==> src/rtl/ad_pll.sv <==
// ad_pll: all-digital PLL that locks a phase-accumulator DCO to an external reference clock.
// Counter-based phase/frequency detector feeding a saturating PI loop filter.
module ad_pll #(
    parameter int unsigned ACC_W    = 16,
    parameter int unsigned FCW_NOM  = 1311,
    parameter int          KP       = 2,
    parameter int unsigned KI_SHIFT = 2,
    parameter int          INT_LIM  = 2047
) (
    input  logic              fpga_clk_i,
    input  logic              reset_i,
    input  logic              ref_clk_i,
    input  logic              enable_i,
    output logic              gen_clk_o,
    output logic signed [7:0] error_o,
    output logic signed [8:0] dco_cc_o
);
    localparam int unsigned ERR_W = 8;
    localparam int unsigned CC_W  = 9;
    localparam int unsigned INT_W = 12;
    localparam int unsigned CNT_W = 8;
    localparam int unsigned SUM_W = 16;

    localparam logic [CNT_W-1:0]        CNT_MAX = '1;
    localparam logic [CNT_W-1:0]        ERR_CAP = CNT_W'(127);
    localparam logic signed [SUM_W-1:0] INT_HI  = SUM_W'(INT_LIM);
    localparam logic signed [SUM_W-1:0] INT_LO  = -SUM_W'(INT_LIM);
    localparam logic signed [SUM_W-1:0] CC_HI   = SUM_W'(255);
    localparam logic signed [SUM_W-1:0] CC_LO   = -SUM_W'(255);

    typedef enum logic [1:0] {
        IDLE,
        REF_FIRST,
        GEN_FIRST
    } pd_state_e;

    logic                     ref_s1_q, ref_s2_q, ref_h_q, gen_h_q;
    logic [ACC_W-1:0]         acc_q, acc_d;
    pd_state_e                state_q;
    logic [CNT_W-1:0]         cnt_q;
    logic                     upd_q;
    logic signed [ERR_W-1:0]  err_q;
    logic signed [INT_W-1:0]  integ_q, integ_d;
    logic signed [CC_W-1:0]   dco_cc_q, cc_d;

    logic                     ref_rise, gen_rise;
    logic [CNT_W-1:0]         cnt_cap;
    logic signed [ERR_W-1:0]  err_mag;
    logic signed [SUM_W-1:0]  int_sum, int_sat, cc_sum, cc_sat;

    assign ref_rise  = ref_s2_q & ~ref_h_q;
    assign gen_rise  = acc_q[ACC_W-1] & ~gen_h_q;
    assign cnt_cap   = (cnt_q > ERR_CAP) ? ERR_CAP : cnt_q;
    assign err_mag   = signed'(ERR_W'(cnt_cap));
    assign acc_d     = acc_q + ACC_W'(FCW_NOM) + ACC_W'(dco_cc_q);

    assign gen_clk_o = acc_q[ACC_W-1];
    assign error_o   = err_q;
    assign dco_cc_o  = dco_cc_q;

    // Reference synchronizer, gen edge history and free-running DCO accumulator.
    always_ff @(posedge fpga_clk_i or posedge reset_i) begin
        if (reset_i) begin
            ref_s1_q <= 1'b0;
            ref_s2_q <= 1'b0;
            ref_h_q  <= 1'b0;
            gen_h_q  <= 1'b0;
            acc_q    <= '0;
        end else begin
            ref_s1_q <= ref_clk_i;
            ref_s2_q <= ref_s1_q;
            ref_h_q  <= ref_s2_q;
            gen_h_q  <= acc_q[ACC_W-1];
            acc_q    <= acc_d;
        end
    end

    // Phase detector: count cycles from the first edge to the other; timeout closes at the cap.
    always_ff @(posedge fpga_clk_i or posedge reset_i) begin
        if (reset_i) begin
            state_q <= IDLE;
            cnt_q   <= '0;
            err_q   <= '0;
            upd_q   <= 1'b0;
        end else if (!enable_i) begin
            state_q <= IDLE;
            cnt_q   <= '0;
            err_q   <= '0;
            upd_q   <= 1'b0;
        end else begin
            upd_q <= 1'b0;
            case (state_q)
                IDLE: begin
                    if (ref_rise && gen_rise) begin
                        err_q <= '0;
                        upd_q <= 1'b1;
                    end else if (ref_rise) begin
                        state_q <= REF_FIRST;
                        cnt_q   <= CNT_W'(1);
                    end else if (gen_rise) begin
                        state_q <= GEN_FIRST;
                        cnt_q   <= CNT_W'(1);
                    end
                end
                REF_FIRST: begin
                    if (gen_rise || cnt_q == CNT_MAX) begin
                        err_q   <= err_mag;
                        upd_q   <= 1'b1;
                        state_q <= IDLE;
                        cnt_q   <= '0;
                    end else begin
                        cnt_q <= cnt_q + CNT_W'(1);
                    end
                end
                GEN_FIRST: begin
                    if (ref_rise || cnt_q == CNT_MAX) begin
                        err_q   <= -err_mag;
                        upd_q   <= 1'b1;
                        state_q <= IDLE;
                        cnt_q   <= '0;
                    end else begin
                        cnt_q <= cnt_q + CNT_W'(1);
                    end
                end
                default: begin
                    state_q <= IDLE;
                    cnt_q   <= '0;
                end
            endcase
        end
    end

    // PI filter arithmetic, wide enough that neither sum can wrap before saturation.
    always_comb begin
        int_sum = SUM_W'(integ_q) + SUM_W'(err_q);
        if (int_sum > INT_HI) begin
            int_sat = INT_HI;
        end else if (int_sum < INT_LO) begin
            int_sat = INT_LO;
        end else begin
            int_sat = int_sum;
        end
        integ_d = INT_W'(int_sat);

        cc_sum = SUM_W'(err_q) * SUM_W'(KP) + (int_sat >>> KI_SHIFT);
        if (cc_sum > CC_HI) begin
            cc_sat = CC_HI;
        end else if (cc_sum < CC_LO) begin
            cc_sat = CC_LO;
        end else begin
            cc_sat = cc_sum;
        end
        cc_d = CC_W'(cc_sat);
    end

    always_ff @(posedge fpga_clk_i or posedge reset_i) begin
        if (reset_i) begin
            integ_q  <= '0;
            dco_cc_q <= '0;
        end else if (!enable_i) begin
            integ_q  <= '0;
            dco_cc_q <= '0;
        end else if (upd_q) begin
            integ_q  <= integ_d;
            dco_cc_q <= cc_d;
        end
    end

endmodule

==> config.mk <==
export PLATFORM = asap7
export DESIGN_NAME = ad_pll
export DESIGN_NICKNAME = d
export VERILOG_FILES = /design/src/rtl/ad_pll.sv
export SDC_FILE = /design/constraint.sdc
export NUM_CORES = 1
export LEC_CHECK = 0
export ABC_AREA = 1
export BUFFER_PORTS_ARGS = -buffer_cell BUFx2_ASAP7_75t_R
export CAP_MARGIN = 20
export CELL_PAD_IN_SITES_DETAIL_PLACEMENT = 2
export CELL_PAD_IN_SITES_GLOBAL_PLACEMENT = 2
export CORE_MARGIN = 1
export CORE_UTILIZATION = 42
export CORNER = TC
export CTS_CLUSTER_DIAMETER = 10
export DETAILED_ROUTE_END_ITERATION = 7
export PLACE_DENSITY_LB_ADDON = 0.15
export SETUP_SLACK_MARGIN = 15.0
export SKIP_LAST_GASP = 1
export SYNTH_ARGS = -nofsm -noshare
export SYNTH_HDL_FRONTEND = slang
export SYNTH_SLANG_ARGS = --single-unit
==> constraint.sdc <==
# times in ps, capacitances in fF
create_clock -name fpga_clk_i -period 696 [get_ports fpga_clk_i]
set_input_delay 139.2 -clock fpga_clk_i [delete_from_list [all_inputs] [get_ports fpga_clk_i]]
set_output_delay 139.2 -clock fpga_clk_i [all_outputs]
set_load 2 [all_outputs]
# [Word-level counts from Yosys, hierarchy flattened]
# Index checks and enable logic that the tools add are counted.
[totals] out_inout_bits=18 in_bits=4 ff_bits=60 word_cells=76
[classes] n_eq_ne=10 add_sub_neg=6 bitwise_logic=4 order_cmp=5 mux=33 n_reduce_logical=7
[ops] cell="8-bit 2-to-1 mux" n=11
[ops] cell="8-bit case mux with 3 select lines" n=2
[ops] cell="9-bit 2-to-1 mux" n=4
[ops] cell="16-bit 2-to-1 mux" n=2
[ops] cell="12-bit 2-to-1 mux" n=2
[ops] cell="16-bit by 11-bit adder with 16-bit output (second input constant)" n=1
[ops] cell="16-bit adder" n=1
[ops] cell="9-bit by 14-bit adder with 15-bit output" n=1
[ops] cell="15-bit by 9-bit > comparator with 1-bit output (second input constant)" n=1
[ops] cell="15-bit by 9-bit less-than comparator with 1-bit output (second input constant)" n=1
[ops] cell="12-bit by 8-bit adder with 13-bit output" n=1
[ops] cell="13-bit by 12-bit > comparator with 1-bit output (second input constant)" n=1
[ops] cell="13-bit by 12-bit less-than comparator with 1-bit output (second input constant)" n=1
[ops] cell="2-bit 2-to-1 mux" n=6
[ops] cell="3-bit inequality test (second input constant)" n=4
[ops] cell="8-bit by 1-bit adder with 8-bit output (second input constant)" n=1
[ops] cell="8-bit equality test (second input constant)" n=1
[ops] cell="8-bit by 7-bit > comparator with 1-bit output (second input constant)" n=1
[ops] cell="8-bit negator" n=1
[ops] cell="4-bit AND reduction" n=2
[ops] cell="2-bit case mux with 3 select lines" n=1
[ops] cell="1-bit 2-to-1 mux" n=4
[ops] cell="4-bit by 1-bit inequality test with 1-bit output (second input constant)" n=1
[ops] cell="4-bit inequality test (second input constant)" n=1
[ops] cell="other kinds (10)" n=13

# [Depth between registers and ports, before layout]
# Gate-level depths: netlist of run 1.
[depth] word_depth=10 ltp_mapped=28 mapped_depth_nobuf=27

# [Worst setup path after synthesis of run 1]
# Ideal clock, no wire load.
[synth_timing] kind="flip-flop to flip-flop" startpoint="reg err_q[0], in the netlist error_o[0]" endpoint="reg dco_cc_q[2], in the netlist dco_cc_o[2]" slack_ps=31.6 t_required_ps=670.1 n_path_buf=2 stages_incl_launch_ff=26 arrival_ps=638.5 period_less_slack_ps=664.4 cell_sequence="DFFASRHQNx1 BUFx2 NOR2x1 INVx1 FAx1 INVx1 OAI21x1 NAND2x1 OAI21x1 XOR2x2 NAND3x1 NOR2x1 OAI21x1 BUFx6f AOI21x1 FAx1 INVx1 OAI21x1 NAND2x1 OAI21x1 NOR2x1 NOR2x2 INVx3 NOR2x2 NOR2x1 OAI21x1"
[synth_via] elab_chain_len=10 elab_cells_between_ends=12 classes_between="add/sub (2); order compare (4); mux (6)"
[synth_lines] element="start: declaration" line="42" rtl="logic signed [ERR_W-1:0] err_q;"
[synth_lines] element="start signal: assignment" line="107" rtl="err_q <= err_mag;"
[synth_lines] element="start signal: assignment" line="117" rtl="err_q <= -err_mag;"
[synth_lines] element="12-bit by 8-bit adder with 13-bit output" line="135" rtl="int_sum = SUM_W'(integ_q) + SUM_W'(err_q);"
[synth_lines] element="13-bit by 12-bit less-than comparator with 1-bit output" line="138" rtl="end else if (int_sum < INT_LO) begin"
[synth_lines] element="16-bit 2-to-1 mux" line="138"
[synth_lines] element="16-bit 2-to-1 mux" line="136" rtl="if (int_sum > INT_HI) begin"
[synth_lines] element="9-bit by 14-bit adder with 15-bit output *" line="145" rtl="cc_sum = SUM_W'(err_q) * SUM_W'(KP) + (int_sat >>> KI_SHIFT);"
[synth_lines] element="15-bit by 9-bit less-than comparator with 1-bit output" line="148" rtl="end else if (cc_sum < CC_LO) begin"
[synth_lines] element="9-bit 2-to-1 mux" line="148"
[synth_lines] element="9-bit 2-to-1 mux *" line="146" rtl="if (cc_sum > CC_HI) begin"
[synth_lines] element="9-bit 2-to-1 mux *" line="163" rtl="end else if (upd_q) begin"
[synth_lines] element="9-bit 2-to-1 mux *" line="160" rtl="end else if (!enable_i) begin"
[synth_lines] element="end signal: assignment" line="159" rtl="dco_cc_q <= '0;"
[synth_lines] element="end signal: assignment" line="162" rtl="dco_cc_q <= '0;"
[synth_lines] element="end signal: assignment" line="165" rtl="dco_cc_q <= cc_d;"
[synth_lines] element="end: declaration" line="44" rtl="logic signed [CC_W-1:0] dco_cc_q, cc_d;"
# Mark *: on every way between the ends. The rest lies on a longest branch, timed or not. The select of a mux whose other input is x is not followed.
# A chain may end at the register's enable or synchronous reset.

# [Worst setup path in the final report of run 1]
[layout_timing] startpoint="reg integ_q[0]" endpoint="reg dco_cc_q[5], in the netlist dco_cc_o[5]"
[layout_via] elab_chain_len=10 elab_cells_between_ends=12 classes_between="add/sub (2); order compare (4); mux (6)"
[layout_lines] element="start: declaration" line="43" rtl="logic signed [INT_W-1:0] integ_q, integ_d;"
[layout_lines] element="start signal: assignment" line="164" rtl="integ_q <= integ_d;"
[layout_lines] element="12-bit by 8-bit adder with 13-bit output *" line="135"
[layout_lines] element="13-bit by 12-bit less-than comparator with 1-bit output" line="138"
[layout_lines] element="16-bit 2-to-1 mux" line="138"
[layout_lines] element="16-bit 2-to-1 mux *" line="136"
[layout_lines] element="9-bit by 14-bit adder with 15-bit output *" line="145"
[layout_lines] element="15-bit by 9-bit less-than comparator with 1-bit output" line="148"
[layout_lines] element="9-bit 2-to-1 mux" line="148"
[layout_lines] element="9-bit 2-to-1 mux *" line="146"
[layout_lines] element="9-bit 2-to-1 mux *" line="163"
[layout_lines] element="9-bit 2-to-1 mux *" line="160"
# Marks and branches as above.

==> results of run 1 <==
## flip-flops by register name (all words and copies together), names as in the netlist
register,cells
gen_h_q,1
cnt_q,8
integ_q,12
ref_s2_q,1
upd_q,1
dco_cc_o,9
error_o,8
acc_q,16
state_q,2
ref_h_q,1
ref_s1_q,1
## worst reg2reg max path, stage delays in order (launching register included)
cell         delay, ps
DFFASRHQNx1         73
NOR2x1              25
INVx1               17
FAx1                28
INVx1               35
NOR3x1              32
OAI21x1             41
AOI21x1             23
AO21x2              37
INVx3               14
OAI21x1             15
BUFx3               32
AOI21x1             33
XOR2x2              46
INVx3               18
NOR2x2              15
NAND2x1             15
OAI21x1             18
XOR2x2              43
NAND2x1             14
OAI21x1             21
NAND2x2             23
OAI21x1             20
## metal layers
layer	up-vias	track usage, %
M1	2190	-
M3	214	18.20
M6	0	0
M4	27	1.573
M7	-	0
M2	3333	21.78
M5	0	1.648
## metrics by stage
stage          area [sq um]  cells  hold slack, ps  power, uW  setup slack [ps]
4_1_cts               90.35    842           48.02      596.9             31.21
5_1_grt               91.20    851           50.70      623.9             11.75
3_5_place_dp          88.50    827           48.45      509.2             30.13
3_3_place_gp          88.50    827           47.19      500.9             39.83
6_report              91.20    851           47.18      597.4             39.91
2_1_floorplan         84.94    711           46.63      471.2             31.58
## worst min path at each step
stage,from,cells past startpoint,slack [ps],endpoint
detailed placement,ref_s1_q,1,48,ref_s2_q
global placement,ref_s1_q,1,47,ref_s2_q
finish,ref_s1_q,1,47,ref_s2_q
CTS,ref_s1_q,1,48,ref_s2_q
floorplan,ref_s1_q,1,47,ref_s2_q
global route,ref_s1_q,1,51,ref_s2_q
## final cells by class
type	count	area [sq um]
Fill cell	1284	100.6
Clock inverter	2	0.1750
Clock buffer	13	1.677
Tap cell	102	2.974
Multi-Input combinational cell	462	52.62
Sequential cell	60	22.74
Inverter	111	5.045
Tie cell	60	2.624
Timing Repair Buffer	41	3.339
## repair_timing
action,in CTS,in global routing
endpoints found under the setup margin,0,8
hold endpoints to repair,0,0
hold buffers,0,0
setup buffers,0,9
## power groups by stage
stage          sequential (uW)  combinational [uW]  clock, uW
3_5_place_dp               140                 369          0
2_1_floorplan              132                 339          0
4_1_cts                    138                 371       88.1
5_1_grt                    138                 394       91.3
3_3_place_gp               139                 362          0
6_report                   136                 375       86.4
## logic make-up after synthesis
| group | share of synthesized area (%) |
|---|---|
| AOI/OAI and AO/OA | 22.30 |
| adders and majority gates | 1.239 |
| and+or+nand+nor | 27.62 |
| DFF | 27.62 |
| other | 0.05311 |
| buffers and inverters | 8.444 |
| xor gates and xnor gates | 12.73 |
## cell usage in the layout (no fill, tap or decap), drive strengths merged
cell,instances
AND3,21
XNOR2,13
TIEHI,60
AO221,1
FA,5
AOI211,2
INV,113
OAI21,49
AND5,1
AO32,10
NAND3,14
BUF,54
AO22,6
NOR2,86
OA211,4
AND2,23
OR4,1
DFFASRHQN,60
AOI21,42
NAND2,74
AO21,24
OR3,8
AOI22,1
OR2,2
XOR2,52
OA21,11
OAI22,10
NOR3,2
==> reports/metrics.yaml, run 1 <==
cp.depth: 22
top_layer_used: "M5"
core_area_sq_um: 191.8
grt_pass1_vias: 5611
finalCritPeriodShare_pct: 94.27
drtIter0Drc: 97
rows: 51
cts_tree: "built"
finalWirelength_mm: 1.859
n_antenna_cell: 0
fin_setup_tns_ps: 0
dieArea_sq_um: 256.1
hold_class: "flop to flop"
synth_top_area_share_pct: 27.62
ir_worst_vdd_mv: 1.554
die_y_microns: 16.00
power_switching_uw: 266.3
yosysMostFrequentCell: "INVx1"
cp_top_family: "compound AO/OA/AOI/OAI gates"
yosys-top-cells-area: "DFFASRHQNx1, XOR2x2, NOR2x1"
finalCriticalPeriod_ps: 656.1
synth_warnings: 1
portBuffers: 21
crit_top_cell: "OAI21x1"
r2r_setup_slack_ps: 40
p_sw_share_pct: 44.58
clk_pin_slew_worst_paths_ps: 23
place_congestion: 0.5984
final_core_util_pct: 47.54
endpoint_kind: "flop"
p_per_area_mw_per_mm2: 6551
cp_num_buf_inv: 5
cts_made_buffers: 9
combPwrFrac_pct: 62.8
dieWidth_microns: 16.00
worstSetupStartpointType: "flop"
gr-total-overflow: 0
io_pins: 22
syn_inst: 652
fmax_ghz: 1.524
path_class: "flop to flop"
critPathArrivalTime_ps: 700
hold_viol: 0
slew_violations: 0
final_nets: 754
clk_latency_ps: 64
crit_fanout: 10
synth_top_area_cell: "DFFASRHQNx1"
critPathCapture: "dco_cc_o[5]"
cp_data_required_time_ps: 740
wl_m2_microns: 787
vias_per_cell: 6.773
p_clk_share_pct: 14.5
routed-wl-m4_microns: 108
vias: 5764
max_stage_delay_ps: 73
ant_nets: 0
wl_m3_microns: 935
cap_viol_max_count: 0
root_buffer: "BUFx4"
finClkSkew_ps: 5.088
rr_endpoint: "dco_cc_o[5]"
p_seq_share_pct: 22.8
synthArstFlopShare_pct: 100.0
firstDrtPassIters: 4
synth_cell_types: 42
critPathLaunch: "integ_q[0]"
wire_per_inst_microns: 2.184
slowest_stage: "DFFASRHQNx1"
grt_first_pass_wirelength_mm: 2.948
grt_max_degree: 61
cts.sinks: 60
synth-seq-area-share_pct: 27.62
avgSynthCellArea_sq_um: 0.1263
synth_common_cells: "INVx1, NOR2x1, NAND2x1, DFFASRHQNx1"
r2r_cells: 22
syn-cell-area_sq_um: 82.36
start_util_pct: 42.93
status: "finished clean"
synth_ff_type: "DFFASRHQNx1"
cts_buffer_depth: 2
slew_headroom_pct: 41.80
synth_seq_cells: 60
drc: 0
r2r_start: "integ_q[0]"
drive_above_1_share_pct: 24.70
leakagePower_uw: 0.07242
dp_hpwl_mm: 1.488
path_cells: "NOR2x1 > INVx1 > FAx1 > INVx1 > NOR3x1 > OAI21x1 > AOI21x1 > AO21x2 > INVx3 > OAI21x1 > BUFx3 > AOI21x1 > XOR2x2 > INVx3 > NOR2x2 > NAND2x1 > OAI21x1 > XOR2x2 > NAND2x1 > OAI21x1 > NAND2x2 > OAI21x1"
p_int_uw: 331.0
synthToLayoutAreaGrowth_pct: 10.73
tightest_slew_ps: 186.2
cts_resized: 0
track_usage_pct: 8.926
cts_htree_levels: 3
rsz0062_at_grt: "false"
final-setup-viol-count: 0
(Power assumes the default switching activity.)
==> run 2: changes to the inputs <==
Settings changed: CORE_UTILIZATION 42 to 38, TNS_END_PERCENT set to 20.
Clock period 696 ps to 540 ps, I/O delays scaled along.
==> run 2 against run 1 <==
The flow now finishes with violations (setup timing). Clock skew up 0.46 ps. Critical path type unchanged. Wire length up 8.0%. Final area up 14%. Critical endpoint is now dco_cc_o[2]. Setup slack worse by 100 ps. Utilization up 0.98 points. Worst hold slack worse by 5.5 ps. Highest routed layer unchanged. Power up 41%. Final cell count up 17%.
==> reports/metrics.yaml, run 2 (same netlist as run 1, synthesis figures left out) <==
place_congestion: 0.5770  # -3.6%
p_per_area_mw_per_mm2: 8131  # +24%
cts_made_buffers: 9  # unchanged
drive_above_1_share_pct: 36.75  # +12 points
start_util_pct: 38.46  # -4.5 points
cts_tree: "built"
cts.sinks: 60  # unchanged
crit_fanout: 7  # -3
rsz0062_at_grt: "true"
dieWidth_microns: 16.72  # +4.5%
multiInputGateArea_sq_um: 52.68  # +0.11%
max_stage_delay_ps: 72  # about the same
final_core_util_pct: 48.52  # +0.98 points
clk_pin_slew_worst_paths_ps: 23  # about the same
vias: 6226  # +8.0%
finalWirelength_mm: 2.008  # +8.0%
status: "finished with violations"
ir_worst_vdd_mv: 2.665  # +71%
wire_per_inst_microns: 2.018  # -7.6%
crit_top_cell: "OAI21x1"
cts_hold_buf: 0  # unchanged
ant_nets: 0  # unchanged
core_area_sq_um: 214.2  # +12%
cts_htree_levels: 3  # unchanged
grt_max_degree: 34  # -44%
finalCriticalPeriod_ps: 600.7  # -55.39 ps
die_y_microns: 16.72  # +4.5%
dp_cells: 969  # +17%
finalCritPeriodShare_pct: 111.2  # +17 points
slew_violations: 0  # unchanged
drc: 0  # unchanged
cap_viol_max_count: 0  # unchanged
cp_data_required_time_ps: 585  # -155 ps
violations: "setup timing"
dieArea_sq_um: 279.6  # +9.2%
total_power_uw: 844.8  # +41%
hold_class: "input port to flop"
grt_first_pass_wirelength_mm: 3.226  # +9.4%
largest_register_ff_count: 16  # unchanged
fmax_ghz: 1.665  # +9.2%
finClkSkew_ps: 5.548  # +0.4594 ps
slew_headroom_pct: 55.71  # +14 points
fillers: 1501  # +17%
setup_ws_ps: -60.70  # -100.6 ps
largest-register: "acc_q"
tightest_slew_ps: 141.7  # -44.53 ps
seq_area_sq_um: 22.74  # unchanged
grt_pass1_vias: 6320  # +13%
critPathArrivalTime_ps: 646  # -54 ps
synthToLayoutAreaGrowth_pct: 26.15
leakagePower_uw: 0.1001  # +38%
dp_hpwl_mm: 1.673  # +12%
fin_area_sq_um: 103.9  # +14%
n_antenna_cell: 0  # unchanged
slowest_stage: "DFFASRHQNx1"
worstSetupStartpointType: "flop"
path_class: "flop to flop"
final-setup-viol-count: 11  # +11
vias_per_cell: 6.257  # -7.6%
rows: 54  # +5.9%
portBuffers: 21  # unchanged
final_nets: 891  # +18%
clk_latency_ps: 65  # about the same
hold_ws_ps: 41.67  # -5.518 ps
hold_viol: 0  # unchanged
place_area_sq_um: 101.2  # +14%
drtIter0Drc: 66  # -32%
layout_common_cells: "BUFx3, INVx1, NOR2x1, NAND2x1"
firstDrtPassIters: 5  # +1
gr-total-overflow: 0  # unchanged
cts_buffer_depth: 2  # unchanged
fin_cells: 995  # +17%
endpoint_kind: "flop"
root_buffer: "BUFx4"
io_pins: 22  # unchanged
track_usage_pct: 9.015  # +0.088 points
final_common_cell: "BUFx3"
==> run 2: cell count changes in the layout (fill, tap and decap cells not counted), sizes merged <==
cell / change
INV: +1
BUF: +137
==> run 2: critical path, delay by kind of cell (launching register included) <==
family,cells,cell delay [ps]
and+or+nand+nor,12,202
AOI/OAI and AO/OA,8,136
adders and majority gates,2,91
DFF,1,72
buffers and inverters,2,42
xor gates and xnor gates,1,34
==> run 2: layout make-up <==
class | count | area share (%)
clock buffer | 13 | 1.558
clock inverter | 3 | 0.2105
tie | 60 | 2.526
tap | 108 | 3.031
timing repair buffer | 178 | 15.20
sequential | 60 | 21.89
multi-input combinational | 462 | 50.70
inverter | 111 | 4.884
==> run 2: timing repair <==
| action | in CTS | in global routing |
|---|---|---|
| hold endpoints to repair | 0 | 0 |
| cloned | 1 | 0 |
| setup buffers | 5 | 4 |
| setup endpoints to repair | 12 | 13 |
| pin swaps | 11 | 5 |
| resized for setup | 2 | 0 |
==> run 2: where the power goes <==
part / total, uW / switching, uW / internal [uW]
clock network: 108 / 51.9 / 56.6
logic: 564 / 276 / 288
registers: 173 / 30.5 / 142
==> run 2: per-layer routing <==
layer | vias up | part of all wire, % | global-route usage [%] | wire [microns]
M7 | - | 0 | 0 | 0
M4 | 19 | 4.9 | 2.080 | 98
M1 | 2466 | - | - | -
M3 | 177 | 54 | 19.88 | 1085
M6 | 0 | 0 | 0 | 0
M2 | 3564 | 40 | 20.26 | 805
M5 | 0 | 0.95 | 1.143 | 19
==> run 2: path summary, 6_finish.rpt <==
path,start,end,slack [ps],cells after the start
max reg2reg,integ_q[0],dco_cc_o[2],-61,25
min reg2reg,ref_s1_q,ref_s2_q,47,1
max,integ_q[0],dco_cc_o[2],-61,25
max in group asynchronous,reset_i,integ_q[11],351,3
min in group asynchronous,reset_i,ref_s2_q,69,2
min,ref_clk_i,ref_s1_q,42,1
==> run 2: through the flow <==
step           TNS (ps)  setup slack [ps]
6_report         -502.1            -60.70
5_1_grt          -867.4            -95.23
4_1_cts          -457.7            -54.06
3_5_place_dp     -510.4            -63.47
3_3_place_gp     -404.9            -52.22
2_1_floorplan    -933.1            -114.1
